<file path="src/rtl/z80_spislave_pkg.sv">
// ============================================================================
// z80_spislave_pkg : shared state encoding and SPI mode-0 constants
// Rev 1.0
// ============================================================================
`default_nettype none

package z80_spislave_pkg;

    typedef enum logic [1:0] {
        ST_IDLE  = 2'd0,
        ST_LOAD  = 2'd1,
        ST_SHIFT = 2'd2
    } state_t;

    localparam logic       SPI_CPOL          = 1'b0;
    localparam logic       SPI_CPHA          = 1'b0;
    localparam logic [7:0] DEFAULT_IDLE_BYTE = 8'hFF;

endpackage

`default_nettype wire

</file>
<file path="src/rtl/z80_sync.sv">
// ============================================================================
// z80_sync : single-bit multi-flop synchronizer, async active-low reset
// Rev 1.0
// ============================================================================
`default_nettype none

module z80_sync #(
    parameter int   STAGES    = 2,
    parameter logic RESET_VAL = 1'b0
) (
    input  logic i_clk,
    input  logic i_reset_n,
    input  logic i_d,
    output logic o_q
);

    logic [STAGES-1:0] chain;

    always_ff @(posedge i_clk or negedge i_reset_n) begin
        if (!i_reset_n) begin
            chain <= {STAGES{RESET_VAL}};
        end else begin
            chain <= {chain[STAGES-2:0], i_d};
        end
    end

    assign o_q = chain[STAGES-1];

endmodule

`default_nettype wire

</file>
<file path="src/rtl/z80_spislave.sv">
// ============================================================================
// z80_spislave : SPI mode-0 slave, oversampled on i_clk, with tx holding and
//                rx registers exposed through valid/ready handshakes
// Rev 1.0
// ============================================================================
`default_nettype none

module z80_spislave
    import z80_spislave_pkg::*;
#(
    parameter int         SYNC_STAGES = 2,
    parameter logic [7:0] IDLE_BYTE   = DEFAULT_IDLE_BYTE
) (
    input  logic       i_clk,
    input  logic       i_reset_n,
    input  logic       i_sck,
    input  logic       i_ss_n,
    input  logic       i_mosi,
    output logic       o_miso,
    output logic       o_miso_en,
    input  logic [7:0] i_tx_data,
    input  logic       i_tx_valid,
    output logic       o_tx_ready,
    output logic [7:0] o_rx_data,
    output logic       o_rx_valid,
    input  logic       i_rx_ack,
    output logic       o_busy,
    output logic       o_overrun,
    output logic       o_underrun,
    input  logic       i_clr_status
);

    logic sck_s, ss_s, mosi_s;
    logic sck_d, ss_d;
    logic sck_rise, sck_fall, ss_fall, ss_rise;

    z80_sync #(.STAGES(SYNC_STAGES), .RESET_VAL(1'b0)) u_sync_sck (
        .i_clk(i_clk), .i_reset_n(i_reset_n), .i_d(i_sck), .o_q(sck_s)
    );
    z80_sync #(.STAGES(SYNC_STAGES), .RESET_VAL(1'b1)) u_sync_ss (
        .i_clk(i_clk), .i_reset_n(i_reset_n), .i_d(i_ss_n), .o_q(ss_s)
    );
    z80_sync #(.STAGES(SYNC_STAGES), .RESET_VAL(1'b0)) u_sync_mosi (
        .i_clk(i_clk), .i_reset_n(i_reset_n), .i_d(i_mosi), .o_q(mosi_s)
    );

    always_ff @(posedge i_clk or negedge i_reset_n) begin
        if (!i_reset_n) begin
            sck_d <= 1'b0;
            ss_d  <= 1'b1;
        end else begin
            sck_d <= sck_s;
            ss_d  <= ss_s;
        end
    end

    assign sck_rise = sck_s & ~sck_d;
    assign sck_fall = ~sck_s & sck_d;
    assign ss_fall  = ~ss_s & ss_d;
    assign ss_rise  = ss_s & ~ss_d;

    state_t state, state_next;

    always_ff @(posedge i_clk or negedge i_reset_n) begin
        if (!i_reset_n) begin
            state <= ST_IDLE;
        end else begin
            state <= state_next;
        end
    end

    always_comb begin
        state_next = state;
        case (state)
            ST_IDLE:  if (ss_fall) state_next = ST_LOAD;
            ST_LOAD:  state_next = ST_SHIFT;
            ST_SHIFT: state_next = ST_SHIFT;
            default:  state_next = ST_IDLE;
        endcase
        if (ss_rise) state_next = ST_IDLE;
    end

    logic [7:0] hold_data;
    logic       hold_full;
    logic [6:0] tx_shift;
    logic [7:0] rx_shift;
    logic [2:0] bit_cnt;
    logic       rx_done;
    logic       load_now, shift_out, sample, tx_write, rx_drop;
    logic [7:0] load_byte;

    // A fall with the counter wrapped to zero closes a byte: reload in place.
    assign load_now  = ~ss_rise & ((state == ST_LOAD) |
                       ((state == ST_SHIFT) & sck_fall & (bit_cnt == 3'd0)));
    assign shift_out = ~ss_rise & (state == ST_SHIFT) & sck_fall & (bit_cnt != 3'd0);
    assign sample    = ~ss_rise & (state == ST_SHIFT) & sck_rise;
    assign tx_write  = i_tx_valid & ~hold_full;
    assign load_byte = hold_full ? hold_data : IDLE_BYTE;
    assign rx_drop   = rx_done & o_rx_valid & ~i_rx_ack;

    always_ff @(posedge i_clk or negedge i_reset_n) begin
        if (!i_reset_n) begin
            hold_data <= 8'h00;
            hold_full <= 1'b0;
        end else begin
            if (tx_write) hold_data <= i_tx_data;
            hold_full <= (hold_full & ~load_now) | tx_write;
        end
    end

    always_ff @(posedge i_clk or negedge i_reset_n) begin
        if (!i_reset_n) begin
            tx_shift  <= 7'h00;
            o_miso    <= 1'b1;
            o_miso_en <= 1'b0;
            bit_cnt   <= 3'd0;
            rx_shift  <= 8'h00;
            rx_done   <= 1'b0;
        end else begin
            if (load_now) begin
                tx_shift <= load_byte[6:0];
                o_miso   <= load_byte[7];
            end else if (shift_out) begin
                tx_shift <= {tx_shift[5:0], 1'b0};
                o_miso   <= tx_shift[6];
            end

            if (ss_rise)       o_miso_en <= 1'b0;
            else if (load_now) o_miso_en <= 1'b1;

            if (ss_rise || load_now) bit_cnt <= 3'd0;
            else if (sample)         bit_cnt <= bit_cnt + 3'd1;

            if (sample) rx_shift <= {rx_shift[6:0], mosi_s};
            rx_done <= sample & (bit_cnt == 3'd7);
        end
    end

    // Commit is one cycle after the 8th sample so rx_shift is settled.
    always_ff @(posedge i_clk or negedge i_reset_n) begin
        if (!i_reset_n) begin
            o_rx_data  <= 8'h00;
            o_rx_valid <= 1'b0;
        end else if (rx_done && !rx_drop) begin
            o_rx_data  <= rx_shift;
            o_rx_valid <= 1'b1;
        end else if (i_rx_ack) begin
            o_rx_valid <= 1'b0;
        end
    end

    always_ff @(posedge i_clk or negedge i_reset_n) begin
        if (!i_reset_n) begin
            o_overrun  <= 1'b0;
            o_underrun <= 1'b0;
        end else begin
            o_overrun  <= rx_drop | (o_overrun & ~i_clr_status);
            o_underrun <= (load_now & ~hold_full) | (o_underrun & ~i_clr_status);
        end
    end

    assign o_tx_ready = ~hold_full;
    assign o_busy     = (state == ST_SHIFT) & (bit_cnt != 3'd0);

endmodule

`default_nettype wire
</file>
<file path="config.mk">
export PLATFORM = asap7
export DESIGN_NAME = z80_spislave
export DESIGN_NICKNAME = d
export VERILOG_FILES = /design/src/rtl/z80_spislave_pkg.sv /design/src/rtl/z80_sync.sv /design/src/rtl/z80_spislave.sv
export SDC_FILE = /design/constraint.sdc
export NUM_CORES = 1
export LEC_CHECK = 0
export ABC_AREA = 1
export BUFFER_PORTS_ARGS = -buffer_cell BUFx2_ASAP7_75t_R
export CORE_MARGIN = 1
export CORE_UTILIZATION = 58
export CORNER = TC
export CTS_BUF_LIST = BUFx4_ASAP7_75t_R BUFx8_ASAP7_75t_R BUFx16f_ASAP7_75t_R
export DETAILED_ROUTE_END_ITERATION = 8
export PLACE_DENSITY = 0.81
export SLEW_MARGIN = 20
export SYNTH_ARGS = -nofsm -noshare
export SYNTH_HDL_FRONTEND = slang
export SYNTH_SLANG_ARGS = --single-unit
export TNS_END_PERCENT = 50
</file>
<file path="constraint.sdc">
# times in ps, capacitances in fF
create_clock -name i_clk -period 290 [get_ports i_clk]
set_clock_uncertainty 5 [all_clocks]
set_input_delay 58 -clock i_clk [delete_from_list [all_inputs] [get_ports i_clk]]
set_output_delay 58 -clock i_clk [all_outputs]
set_load 3 [all_outputs]
</file>
Yosys cells after proc, flatten, opt, wreduce, memory -nomap -nowiden
Cells that the tools add are included.

Input port bits: 16. Bits in read-only memories: 0. Bits in latches: 0. Memories kept: 0. Bits in writable memories: 0. Register bits: 51.

Mux-type cells: 14. Add/subtract/negate cells: 1. Multipliers: 0. Reduce and logical (&&, ||, !) cells: 11. Bitwise logic cells: 33. Shift operators: 0. Equal/unequal tests: 4. Magnitude comparators: 0. Divide/modulo/power cells: 0.

Operators by type and width (number): $and A1 B1 Y1 (20); $mux W7 (2); $not A1 Y1 (9); $mux W8 (1); $reduce_bool A2 Y1 (4); $mux W1 (6); $mux W3 (2); $mux W2 (2); $or A1 B1 Y1 (4); $pmux W2 S2 (1); $add A3 B1 Y3 const B (1); $eq A3 B3 Y1 const B (1); $logic_not A3 Y1 (1); $ne A3 B3 Y1 const B (1); $reduce_bool A3 Y1 (1); $eq A2 B1 Y1 const B (1); $eq A2 B2 Y1 const B (1); $logic_not A2 Y1 (1); $reduce_or A2 Y1 (1); $logic_and A1 B1 Y1 (1); $logic_not A1 Y1 (1); $logic_or A1 B1 Y1 (1).

Longest topological paths before layout
Gate-level depths: netlist of the first run.

Depth in word-level cells: 9. Gate-level depth with buffers: 8.

Hierarchy
Synthesis of the first run repeated with hierarchy kept, for this count alone.

Cells, all modules: 221. Area total of the unflattened synthesis: 33.621 um2.

By module, submodules not included: z80_spislave (cells each 206, instances 1, area an instance 30.778 um2); z80_sync (cells each 5, instances 3, area an instance 0.948 um2).

Worst setup path before layout of the first run
OpenSTA, ideal clock, no wires.

Path kind: reg2reg. Start point: reg bit_cnt[0]. End point: reg o_miso. Path slack: 35.4 ps. Cell stages (with the launch flop): 8. Data arrival time: 225.9 ps. Setup time: 23.8 ps. Buffers on the path: 0. Period minus slack after synthesis: 254.6 ps. Required time: 261.2 ps. Cells stage by stage: DFFASRHQNx1 -> NAND2x1 -> NOR2x1 -> INVx1 -> OAI21x1 -> AOI21x1 -> NAND2x1 -> NAND2x1.

Word-level cells in the longest chain between the ends: 5. Elaborated cells between the ends (all ways): 8.

Ends and longest elaborated chain: start, declared (line z80_spislave.sv:87) `logic [2:0] bit_cnt;`; start signal, assigned (line z80_spislave.sv:132) `else if (sample) bit_cnt <= bit_cnt + 3'd1;`; $logic_not A3 Y1 (line z80_spislave.sv:94) `((state == ST_SHIFT) & sck_fall & (bit_cnt == 3'd0)));`; $and A1 B1 Y1 (line z80_spislave.sv:94); $or A1 B1 Y1 (line z80_spislave.sv:93) `assign load_now = ~ss_rise & ((state == ST_LOAD) |`; $and A1 B1 Y1 (line z80_spislave.sv:93); $mux W1 / $reduce_bool A2 Y1 (equally long branches); end signal, assigned (line z80_spislave.sv:122) `o_miso <= load_byte[7];`; end signal, assigned (line z80_spislave.sv:125) `o_miso <= tx_shift[6];`; end, declared (line z80_spislave.sv:19) `output logic o_miso,`.

Several ways; a longest one is shown, not always the timed one. A chain may end at the register's enable or synchronous reset.

Worst setup path in the final report of the first run
Start point: reg bit_cnt[0]. End point: out o_busy.

Word-level cells in the longest chain between the ends: 2.

Ends and longest elaborated chain: $reduce_bool A3 Y1 (line z80_spislave.sv:163) `assign o_busy = (state == ST_SHIFT) & (bit_cnt != 3'd0);`; $and A1 B1 Y1 (line z80_spislave.sv:163); end, declared (line z80_spislave.sv:27) `output logic o_busy,`.

No other way between the ends.

==> PnR_summary.wiki, run 1 <==
{| class="wikitable"
! Metric !! Value
|-
| Final Cell Area || roughly 42 µm²
|-
| Clock Tree Buf Depth || 2
|-
| Count of cell types in the netlist || 24
|-
| Post_cts resized || 0
|-
| GR Util All Layers || under 10%
|-
| Worst-Skew Late Latency || roughly 58 ps
|-
| Cell taking the most area after synthesis || DFFASRHQNx1_ASAP7_75t_R
|-
| # port buffers || 30
|-
| Largest net degree at the start of global routing || 27
|-
| Cell count after synthesis || around 240
|-
| Number of failing hold endpoints at the final stage || 0
|-
| Area of the placeable core || 58.0 µm²
|-
| HPWL after detailed placement || 361 µm
|-
| Pwr Density || about 14,000 nW/µm²
|-
| CP top delay family || simple AND/OR/NAND/NOR gates
|-
| Width of the chip || 9.74 µm
|-
| Die height || ~9.7 µm
|-
| Placement Cell Area || slightly above 40 µm²
|-
| Vias post-DR || between 2,000 and 2,500
|-
| Crit path DAT || 217 ps
|-
| Leak || between 0.02 and 0.03 µW
|-
| Cell type with the highest occurrence count on the critical path || NOR2x1_ASAP7_75t_R
|-
| Average size of a mapped cell || approximately 0.15 µm²
|-
| Post-Route WL || 457 µm
|-
| Result of the run || finished clean
|-
| Total routed wire length on the M2 layer || between 150 and 200 µm
|-
| Growth of design area from synthesis to finish || 20.3%
|-
| Max Cap Violations || 0
|-
| Final setup slack of the worst path || slightly below 10 ps
|-
| Total iterations of the first detailed-routing run || 3
|-
| Placed cell count || ~370
|-
| Period utilization || 96.6%
|-
| Root buffer cell || BUFx4_ASAP7_75t_R
|-
| M3 demand-to-capacity share in global routing || around 12%
|-
| Largest voltage drop on the vdd net || 4.19 mV
|-
| Flip-flop and latch count after synthesis || between 50 and 60
|-
| Total congestion overflow after global routing || 0
|-
| DRC violation count after routing || 0
|-
| Violation count after the first detailed-route iteration || 24
|-
| GP Congestion || around 0.52
|-
| Initial Utilization || 60.0%
|-
| Unrepaired setup endpoints after global routing || no
|-
| M4 WL || approximately 44 µm
|-
| Number of warnings printed during yosys synthesis || 1
|-
| Number of H-tree levels || 2
|-
| Number of ports placed on the die boundary || 31
|-
| Required time of the critical path || roughly 230 ps
|-
| Worst-Margin Slew || 134 ps
|-
| Startpoint class of the critical path || flop
|-
| Type of element capturing the critical path || output pin
|-
| Worst setup path category || reg2out
|-
| TritonCTS Buffers || 5
|-
| Fin. max-slew vios || 0
|-
| Antenna cells || 0
|-
| Antenna-violating nets left || 0
|-
| Worst hold-check path type || in2reg
|-
| Final critical delay including setup and external delays || 280 ps
|-
| Final standard cell count with taps included and fillers excluded || ~380
|-
| Register area share after synthesis || roughly 56%
|-
| Largest stage delay on the critical path || approximately 67 ps
|-
| Number of vias per cell after detailed routing || approximately 5.3
|-
| Critical path buffers and inverters || 1
|-
| TritonCTS clock tree || done
|-
| M4 global-route usage || under 10%
|-
| Top cells by area in the synthesized netlist || DFFASRHQNx1_ASAP7_75t_R 56%, NOR2x1_ASAP7_75t_R 9.8%, NAND2x1_ASAP7_75t_R 6.8%
|-
| Maximum frequency from static timing analysis || roughly 3600 MHz
|-
| Total setup violations reported at the end of the flow || 0
|-
| Clk slew on worst S/H paths || about 27 ps
|-
| M2 track demand over resource in global routing || between 10 and 15%
|-
| Worst path slowest cell || DFFASRHQNx1_ASAP7_75t_R
|-
| Number of global-route vias before repair || between 1,500 and 2,000
|-
| Biggest fanout along the worst timing path || 3
|-
| Average detailed-routed wire length per instance || 1.20 µm
|-
| Worst setup slack before clock tree synthesis || about 18 ps
|-
| Total negative slack || 0 ps
|-
| Cell area after synthesis || between 30 and 40 µm²
|-
| Most Crowded Layer GR || M2
|-
| M3 Wirelength || 223 µm
|-
| Proportion of layout cells with a drive suffix above 1 || roughly a quarter
|-
| Fin nets || about 340
|-
| Cell chain of the critical path || NAND2x1 > NOR2x1 > NOR2x1 > BUFx2
|-
| First-pass GRT wire length || between 700 and 800 µm
|-
| Rel. slew slack || around three fifths
|-
| Share of the synthesized area in the top cell type || between 50% and 60%
|-
| Site row count || 28
|-
| Number of sinks driven by the clock tree || 51
|-
| Die ar. || 94.9 µm²
|}
==> worst paths after layout <==
| kind | startpoint | end | slack [ps] | cells past startpoint |
|---|---|---|---|---|
| hold / removal | i_clr_status | o_underrun | 4 | 2 |
| min in group asynchronous | i_reset_n | u_sync_mosi.chain[1] | 8 | 1 |
| hold reg to reg | u_sync_mosi.chain[0] | u_sync_mosi.chain[1] | 38 | 1 |
| setup reg to reg | u_sync_ss.chain[1] | rx_shift[4] | 18 | 7 |
| setup / recovery | bit_cnt[0] | o_busy | 10 | 4 |
| max in group asynchronous | i_reset_n | tx_shift[0] | 196 | 2 |
==> synth_stat cells, drive strengths merged <==
library cell and count:
DFFASRHQN 51, INV 42, NOR2 40, NAND2 29, AO21 23, AND2 16
NOR3 8, BUF 7, OA21 6, AOI21 3, AND3 2, OAI21 2
AND4 1, AO32 1, OAI22 1, OR3 1, TIEHI 1, XOR2 1
==> logic make-up (layout without fill, tap and decap cells) <==
family / after synthesis / count (layout) / synth area share [%]
DFF: 51 / 51 / 55.6
AOI/OAI and AO/OA: 36 / 36 / 9.98
buffers and inverters: 49 / 90 / 7.21
xor gates and xnor gates: 1 / 1 / 0.461
other: 1 / 51 / 0.126
and+or+nand+nor: 97 / 97 / 26.6
==> registers in the layout (all words and copies together) (netlist names) <==
register	flops
o_miso_en	1
o_rx_data	8
state	2
rx_shift	8
u_sync_ss.chain	2
rx_done	1
o_overrun	1
o_rx_valid	1
o_underrun	1
tx_shift	7
o_miso	1
ss_d	1
u_sync_sck.chain	2
bit_cnt	3
sck_d	1
u_sync_mosi.chain	2
hold_full	1
hold_data	8
==> per-stage QoR <==
step	util [%]	power [µW]	hold slack, ps
3_3_place_gp	70.1	487	41.6
6_report	72.1	588	4.44
3_5_place_dp	70.1	490	42.3
4_1_cts	72.1	592	4.34
5_1_grt	72.1	611	2.80
2_1_floorplan	-	460	26.3
==> power breakdown <==
group          switching (µW)  internal (µW)  leakage (µW)
sequential               34.6            254       0.00886
clock                    62.8           40.1      0.000870
combinational             106           91.0        0.0172
==> layout make-up <==
class,instances,area [µm²]
multi-input combinational,134,12.9
clock inverter,2,0.146
clock buffer,6,0.612
timing repair buffer,40,3.08
inverter,42,1.90
tap,56,1.63
tie,51,2.23
fill,308,16.2
sequential,51,19.3
==> cell usage in the layout (no fill, tap or decap) <==
master / n
BUFx4_ASAP7_75t_R: 6
INVx1_ASAP7_75t_R: 40
NOR2x2_ASAP7_75t_R: 1
OA21x2_ASAP7_75t_R: 6
AND2x2_ASAP7_75t_R: 16
BUFx6f_ASAP7_75t_R: 1
AND3x1_ASAP7_75t_R: 2
NOR2x1_ASAP7_75t_R: 39
AND4x1_ASAP7_75t_R: 1
AO32x1_ASAP7_75t_R: 1
OR3x1_ASAP7_75t_R: 1
BUFx3_ASAP7_75t_R: 6
OAI21x1_ASAP7_75t_R: 2
OAI22x1_ASAP7_75t_R: 1
AOI21x1_ASAP7_75t_R: 3
BUFx2_ASAP7_75t_R: 33
INVx4_ASAP7_75t_R: 2
XOR2x2_ASAP7_75t_R: 1
INVx2_ASAP7_75t_R: 2
AO21x1_ASAP7_75t_R: 23
TIEHIx1_ASAP7_75t_R: 51
NAND2x2_ASAP7_75t_R: 2
NAND2x1_ASAP7_75t_R: 27
NOR3x1_ASAP7_75t_R: 8
DFFASRHQNx1_ASAP7_75t_R: 51
==> metal layers <==
layer  share of wire [%]  vias up
M2                    39     1109
M3                    49       86
M6                     0        0
M4                   9.6       13
M1                     -      835
M7                     0        -
M5                   2.4        0
==> timing repair <==
item | 4_1_cts | 5_1_grt
hold endpoints to repair | 3 | 0
endpoints found under the setup margin | 1 | 0
hold buffers | 3 | 0
setup buffers | 2 | 0
Note: power is estimated with default switching activity, not from simulation.
==> inputs of run 2 (changes only) <==
Settings changed: ABC_AREA 1 to unset, CAP_MARGIN set to 20.
==> run 2 against run 1 <==
  * Utilization increased by 1.9 points
  * Fmax increased by 1.7%
  * Clock power rose by 17%
  * Cell count shrank 9.7%
  * Wire length up 4.6%
  * Cell area shrank 3.8%
  * Global-route usage increased by 0.94 points
  * Flip-flop and latch count did not move
  * Combinational power is 24% lower
  * Synthesized cell count shrank 16%
  * First-iteration DRC count down 21%
  * Highest routed layer unchanged
==> PnR_summary.wiki, run 2 <==
{| class="wikitable"
! Metric !! Value
|-
| Required time of the critical path || 227 ps (about the same)
|-
| Dominant cell by count in the synthesized netlist || DFFASRHQNx1_ASAP7_75t_R (unchanged)
|-
| Total congestion overflow after global routing || 0 (unchanged)
|-
| Width of the chip || 9.51 µm (was 9.74 µm)
|-
| Min Hold Slack || 3.94 ps (was 4.44 ps)
|-
| Number of failing hold endpoints at the final stage || 0 (unchanged)
|-
| Startpoint class of the critical path || flop (unchanged)
|-
| Result of the run || finished clean (unchanged)
|-
| Worst hold stages || 2 (unchanged)
|-
| Final critical delay including setup and external delays || 276 ps (was 280 ps)
|-
| Worst setup slack before clock tree synthesis || 30.6 ps (was 18.5 ps)
|-
| TritonCTS Buffers || 5 (unchanged)
|-
| Switching fraction of total power || 31.9% (was 34.5%)
|-
| Count of cell types in the netlist || 29 (was 24)
|-
| Worst hold-check path type || in2reg (unchanged)
|-
| Comb power frac || 26.1% (was 33.4%)
|-
| Largest voltage drop on the vdd net || 3.08 mV (was 4.19 mV)
|-
| Site row count || 27 (was 28)
|-
| Vias post-DR || 2,029 (was 2,043)
|-
| Type of element capturing the critical path || output pin (unchanged)
|-
| Clk slew on worst S/H paths || 27 ps (about the same)
|-
| Fin nets || 306 (was 341)
|-
| Proportion of power drawn by the clock network || 21.1% (was 17.5%)
|-
| Proportion of layout cells with a drive suffix above 1 || 30.9% (was 23.3%)
|-
| Number of global-route vias before repair || 1,945 (was 1,887)
|-
| GP Congestion || 0.505 (was 0.516)
|-
| Number of vias per cell after detailed routing || 5.88 (was 5.35)
|-
| GR Util All Layers || 7.28% (was 6.34%)
|-
| Internal power || 389 µW (was 385 µW)
|-
| Cell taking the most area after synthesis || DFFASRHQNx1_ASAP7_75t_R (unchanged)
|-
| Total iterations of the first detailed-routing run || 2 (was 3)
|-
| Unrepaired setup endpoints after global routing || no (unchanged)
|-
| Maximum frequency from static timing analysis || 3630 MHz (was 3570 MHz)
|-
| Crit path DAT || 213 ps (was 217 ps)
|-
| Number of warnings printed during yosys synthesis || 1 (unchanged)
|-
| Biggest fanout along the worst timing path || 2 (was 3)
|-
| DRC violation count after routing || 0 (unchanged)
|-
| Number of sinks driven by the clock tree || 51 (unchanged)
|-
| Fin. max-slew vios || 0 (unchanged)
|-
| Antenna-violating nets left || 0 (unchanged)
|-
| Cells on worst reg2reg path || 6 (was 7)
|-
| Post-Route WL || 478 µm (was 457 µm)
|-
| Number of filler cells placed in the layout || 286 (was 308)
|-
| Cell count after synthesis || 198 (was 235)
|-
| TritonCTS clock tree || done (unchanged)
|-
| Die ar. || 90.5 µm² (was 94.9 µm²)
|-
| Placement Cell Area || 38.5 µm² (was 40.7 µm²)
|-
| Period utilization || 95.0% (was 96.6%)
|-
| Share of the synthesized area in the top cell type || 59.1% (was 55.6%)
|-
| Cell area after synthesis || 32.7 µm² (was 34.8 µm²)
|-
| HPWL after detailed placement || 353 µm (was 361 µm)
|-
| Total negative slack || 0 ps (unchanged)
|-
| Overall power consumption || 571 µW (was 588 µW)
|-
| Die height || 9.51 µm (was 9.74 µm)
|-
| Initial Utilization || 60.3% (was 60.0%)
|-
| Violation count after the first detailed-route iteration || 19 (was 24)
|-
| Leak || 0.0279 µW (was 0.0270 µW)
|-
| Max Cap Violations || 0 (unchanged)
|-
| Worst-Skew Late Latency || 58 ps (about the same)
|-
| Pwr Density || 14,200 nW/µm² (was 14,100 nW/µm²)
|-
| Worst setup path category || reg2out (unchanged)
|-
| Final Cell Area || 40.2 µm² (was 41.8 µm²)
|-
| Rel. slew slack || 52.9% (was 58.2%)
|-
| Top cells by area in the synthesized netlist || DFFASRHQNx1_ASAP7_75t_R 59%, OA21x2_ASAP7_75t_R 5.9%, AOI21x1_ASAP7_75t_R 5.3% (was DFFASRHQNx1_ASAP7_75t_R 56%, NOR2x1_ASAP7_75t_R 9.8%, NAND2x1_ASAP7_75t_R 6.8%)
|-
| Clock Tree Buf Depth || 2 (unchanged)
|-
| Net switching power || 182 µW (was 203 µW)
|-
| Antenna cells || 0 (unchanged)
|-
| Leading cell types in the layout, fill and taps excluded || 51 x DFFASRHQNx1_ASAP7_75t_R, 51 x TIEHIx1_ASAP7_75t_R, 33 x BUFx2_ASAP7_75t_R (was 51 x DFFASRHQNx1_ASAP7_75t_R, 51 x TIEHIx1_ASAP7_75t_R, 40 x INVx1_ASAP7_75t_R)
|-
| Average size of a mapped cell || 0.165 µm² (was 0.148 µm²)
|-
| Average detailed-routed wire length per instance || 1.39 µm (was 1.20 µm)
|-
| Area of the placeable core || 54.3 µm² (was 58.0 µm²)
|-
| Flip-flop cell with the highest count after synthesis || DFFASRHQNx1_ASAP7_75t_R (unchanged)
|-
| Total setup violations reported at the end of the flow || 0 (unchanged)
|-
| Sequential share of power || 52.7% (was 49.1%)
|-
| Number of ports placed on the die boundary || 31 (unchanged)
|-
| Flip-flop and latch count after synthesis || 51 (unchanged)
|-
| Number of H-tree levels || 2 (unchanged)
|-
| Final setup slack of the worst path || 14.4 ps (was 9.75 ps)
|-
| First-pass GRT wire length || 837 µm (was 797 µm)
|-
| Most instantiated cells after synthesis || 51 x DFFASRHQNx1_ASAP7_75t_R, 25 x INVx1_ASAP7_75t_R, 19 x NAND2x1_ASAP7_75t_R, 19 x OA21x2_ASAP7_75t_R, 15 x AOI21x1_ASAP7_75t_R (was 51 x DFFASRHQNx1_ASAP7_75t_R, 40 x INVx1_ASAP7_75t_R, 39 x NOR2x1_ASAP7_75t_R)
|-
| Register area share after synthesis || 59.1% (was 55.6%)
|-
| Root buffer cell || BUFx4_ASAP7_75t_R (unchanged)
|-
| Largest net degree at the start of global routing || 27 (unchanged)
|-
| Synth async-reset ratio || 100% (unchanged)
|-
| Worst-Margin Slew || 151 ps (was 134 ps)
|-
| # port buffers || 30 (unchanged)
|-
| Growth of design area from synthesis to finish || 22.9% (was 20.3%)
|-
| Largest regs || hold_data (8), o_rx_data (8), rx_shift (8) (unchanged)
|}
-- run 2: cell count changes after synthesis, moves of 8 or more --
cell                 delta
AND3x1_ASAP7_75t_R     +10
AO21x1_ASAP7_75t_R     -16
AOI21x1_ASAP7_75t_R    +12
INVx1_ASAP7_75t_R      -15
NAND2x1_ASAP7_75t_R     -8
NOR2x1_ASAP7_75t_R     -37
NOR3x1_ASAP7_75t_R      -8
OA21x2_ASAP7_75t_R     +13
-- run 2: per-layer routing --
metal / GRT usage, % / wire length (µm) / vias up
M1: - / - / 783
M2: 14.4 / 156 / 1105
M3: 15.2 / 248 / 118
M4: 3.40 / 54 / 23
M5: 2.78 / 19 / 0
M6: 0 / 0 / 0
M7: 0 / 0 / -
-- run 2: area by class of cell --
type / count / area (µm²) / area share [%]
clock buffers: 8 / 0.962 / 2.39
inverters: 27 / 1.22 / 3.05
multi-input cells: 113 / 11.7 / 29.2
flip-flops and latches: 51 / 19.3 / 48.1
well taps: 54 / 1.57 / 3.92
tie cells: 51 / 2.23 / 5.55
repair buffers: 41 / 3.16 / 7.87
-- run 2: path summary, 6_finish.rpt --
| path | start | endpoint | slack [ps] |
|---|---|---|---|
| min in group asynchronous | i_reset_n | state[1] | 9 |
| min | i_clr_status | o_underrun | 4 |
| max reg2reg | bit_cnt[2] | tx_shift[5] | 15 |
| max | bit_cnt[1] | o_busy | 14 |
| max in group asynchronous | i_reset_n | o_rx_data[3] | 191 |
| min reg2reg | u_sync_sck.chain[0] | u_sync_sck.chain[1] | 41 |
-- run 2: power groups by stage --
stage	Clock (µW)	Combinational, µW	Sequential (µW)
6_report	121	149	301
5_1_grt	128	158	305
2_1_floorplan	0	121	305
3_3_place_gp	0	144	307
4_1_cts	122	149	301
3_5_place_dp	0	146	308
-- run 2: critical path, cell delays in order, from the launching register on --
cell                     delay, ps
DFFASRHQNx1_ASAP7_75t_R         76
NAND3x2_ASAP7_75t_R             27
AND3x1_ASAP7_75t_R              27
BUFx2_ASAP7_75t_R               23
-- run 2: cell families after synthesis --
group                  synth area share, %
AO/OA/AOI/OAI                         16.8
AND/OR/NAND/NOR                       18.1
flip-flops                            59.1
other                                0.134
buffers and inverters                 5.39
XOR/XNOR                             0.490
-- run 2: metrics by stage --
| step | std cells | util [%] |
|---|---|---|
| after floorplan | 248 | - |
| after global placement | 330 | 71.0 |
| after detailed placement | 330 | 71.0 |
| after CTS | 345 | 74.0 |
| after global routing | 345 | 74.0 |
| final | 345 | 74.0 |
-- run 2: timing repair --
item,CTS,global route
hold buffers,3,0
gates resized for setup,1,0
endpoints found under the hold margin,3,0
setup buffers,4,0
setup endpoints to repair,1,0
==> inputs of run 3 (changes only) <==
Settings changed: CORE_UTILIZATION 58 to 50, PLACE_DENSITY 0.81 to 0.72.
==> run 3 against run 2 <==
  * Combinational power hardly changed
  * Critical path depth stayed put
  * Cell area is 0.22% higher
  * Critical path type unchanged
  * Critical endpoint unchanged
  * Largest power group unchanged
==> PnR_summary.wiki, run 3 (synthesis results as in run 2) <==
{| class="wikitable"
! Metric !! Value
|-
| Result of the run || finished clean (unchanged)
|-
| Pwr Density || 13,800 nW/µm² (was 14,200 nW/µm²)
|-
| Leading cell types in the layout, fill and taps excluded || 51 x DFFASRHQNx1_ASAP7_75t_R, 51 x TIEHIx1_ASAP7_75t_R, 34 x BUFx2_ASAP7_75t_R (was 51 x DFFASRHQNx1_ASAP7_75t_R, 51 x TIEHIx1_ASAP7_75t_R, 33 x BUFx2_ASAP7_75t_R)
|-
| HPWL after detailed placement || 354 µm (was 353 µm)
|-
| Antenna-violating nets left || 0 (unchanged)
|-
| Final Cell Area || 40.3 µm² (was 40.2 µm²)
|-
| Required time of the critical path || 227 ps (about the same)
|-
| Number of ports placed on the die boundary || 31 (unchanged)
|-
| TritonCTS clock tree || done (unchanged)
|-
| Worst hold stages || 2 (unchanged)
|-
| Number of vias per cell after detailed routing || 5.68 (was 5.88)
|-
| Number of sinks driven by the clock tree || 51 (unchanged)
|-
| Worst hold-check path type || in2reg (unchanged)
|-
| GR Util All Layers || 6.27% (was 7.28%)
|-
| Number of failing hold endpoints at the final stage || 0 (unchanged)
|-
| Number of H-tree levels || 2 (unchanged)
|-
| Number of filler cells placed in the layout || 326 (was 286)
|-
| Area of the placeable core || 63.0 µm² (was 54.3 µm²)
|-
| Die height || 10.1 µm (was 9.51 µm)
|-
| Unrepaired setup endpoints after global routing || no (unchanged)
|-
| Worst-Margin Slew || 78.3 ps (was 151 ps)
|-
| Site row count || 29 (was 27)
|-
| Clock Tree Buf Depth || 2 (unchanged)
|-
| Total congestion overflow after global routing || 0 (unchanged)
|-
| Type of element capturing the critical path || output pin (unchanged)
|-
| Initial Utilization || 52.0% (was 60.3%)
|-
| Average detailed-routed wire length per instance || 1.32 µm (was 1.39 µm)
|-
| Startpoint of the most critical register-to-register path || bit_cnt[2] (unchanged)
|-
| Post-Route WL || 464 µm (was 478 µm)
|-
| Width of the chip || 10.1 µm (was 9.51 µm)
|-
| Max Cap Violations || 0 (unchanged)
|-
| Vias post-DR || 1,992 (was 2,029)
|-
| Worst setup path category || reg2out (unchanged)
|-
| Total setup violations reported at the end of the flow || 0 (unchanged)
|-
| Largest net degree at the start of global routing || 26 (was 27)
|-
| Period utilization || 95.3% (was 95.0%)
|-
| Fin. max-slew vios || 0 (unchanged)
|-
| Overall power consumption || 554 µW (was 571 µW)
|-
| Maximum frequency from static timing analysis || 3620 MHz (was 3630 MHz)
|-
| Antenna cells || 0 (unchanged)
|-
| Biggest fanout along the worst timing path || 2 (unchanged)
|-
| DRC violation count after routing || 0 (unchanged)
|-
| Leak || 0.0278 µW (was 0.0279 µW)
|-
| Reg2Reg Capture Point || tx_shift[4] (was tx_shift[5])
|-
| Number of global-route vias before repair || 1,941 (was 1,945)
|-
| Die ar. || 102 µm² (was 90.5 µm²)
|-
| Worst path slowest cell || DFFASRHQNx1_ASAP7_75t_R (unchanged)
|-
| M4 WL || 37 µm (was 54 µm)
|-
| Largest regs || hold_data (8), o_rx_data (8), rx_shift (8) (unchanged)
|-
| Largest voltage drop on the vdd net || 3.34 mV (was 3.08 mV)
|-
| Total routed wire length on the M2 layer || 174 µm (was 156 µm)
|-
| Critical path buffers and inverters || 1 (unchanged)
|-
| Total negative slack || 0 ps (unchanged)
|-
| Violation count after the first detailed-route iteration || 20 (was 19)
|-
| Cell count along the critical path || 3 (unchanged)
|-
| # port buffers || 30 (unchanged)
|-
| Growth of design area from synthesis to finish || 23.1% (was 22.9%)
|-
| Largest stage delay on the critical path || 77 ps (was 76 ps)
|-
| Rel. slew slack || 75.5% (was 52.9%)
|-
| M3 Wirelength || 233 µm (was 248 µm)
|-
| CP top delay family || flip-flops (unchanged)
|-
| Clk slew on worst S/H paths || 28 ps (was 27 ps)
|-
| First-pass GRT wire length || 825 µm (was 837 µm)
|-
| Register-to-register path setup slack || 19 ps (was 15 ps)
|-
| Placement Cell Area || 38.8 µm² (was 38.5 µm²)
|-
| Cells on worst reg2reg path || 6 (unchanged)
|-
| Worst-Skew Late Latency || 57 ps (was 58 ps)
|-
| Fin nets || 309 (was 306)
|-
| Final critical delay including setup and external delays || 276 ps (about the same)
|-
| TritonCTS Buffers || 5 (unchanged)
|-
| GP Congestion || 0.503 (was 0.505)
|-
| Total iterations of the first detailed-routing run || 2 (unchanged)
|-
| Root buffer cell || BUFx4_ASAP7_75t_R (unchanged)
|-
| Endpoint, Worst Hold || o_underrun (unchanged)
|-
| Hold Startpoint || i_clr_status (unchanged)
|-
| Proportion of layout cells with a drive suffix above 1 || 31.4% (was 30.9%)
|-
| Startpoint class of the critical path || flop (unchanged)
|-
| Cell chain of the critical path || NAND3x2 > AND3x1 > BUFx2 (unchanged)
|-
| Crit path DAT || 213 ps (about the same)
|}
## run 3: layout make-up
type | instances | area (µm²) | area share (%)
multi-input cells | 113 | 11.7 | 29.1
inverters | 27 | 1.22 | 3.04
well taps | 58 | 1.69 | 4.20
tie cells | 51 | 2.23 | 5.54
repair buffers | 44 | 3.35 | 8.32
flip-flops and latches | 51 | 19.3 | 48.0
clock inverters | 1 | 0.0583 | 0.145
clock buffers | 6 | 0.685 | 1.70
## run 3: metal layers
metal  global-route usage [%]  up-vias  share of wire (%)
M1                          -      788                  -
M2                       13.3     1105                 38
M3                       12.8       79                 50
M4                       2.19       20                8.0
M5                       2.45        0                4.1
M6                          0        0                  0
M7                          0        -                  0
## run 3: what timing repair did
action,CTS,global route
setup buffers,4,0
setup endpoints to repair,1,0
gates resized for setup,1,0
endpoints found under the hold margin,12,0
hold buffers,4,0
## run 3: how the worst max path moves through the flow
stage / start / endpoint
2_1_floorplan: bit_cnt[0] / tx_shift[0]
3_3_place_gp: state[1] / bit_cnt[2]
3_5_place_dp: state[1] / bit_cnt[2]
4_1_cts: bit_cnt[1] / o_busy
5_1_grt: bit_cnt[1] / o_busy
6_report: bit_cnt[1] / o_busy
## run 3: where the power goes
part,total [µW],switching (µW),leakage [µW],internal (µW)
registers,301,45.5,0.00880,256
clock network,104,60.0,0.000887,43.9
logic,149,75.3,0.0181,74.2
total,554,181,0.0278,374
## run 3: stage by stage
stage	cells	setup WS [ps]	hold slack, ps	utilization, %
after floorplan	248	37.1	26.3	-
after global placement	336	33.9	41.8	61.6
after detailed placement	336	30.7	42.4	61.6
after CTS	351	13.8	3.96	64.0
after global routing	351	8.66	2.42	64.0
final	351	13.7	4.74	64.0
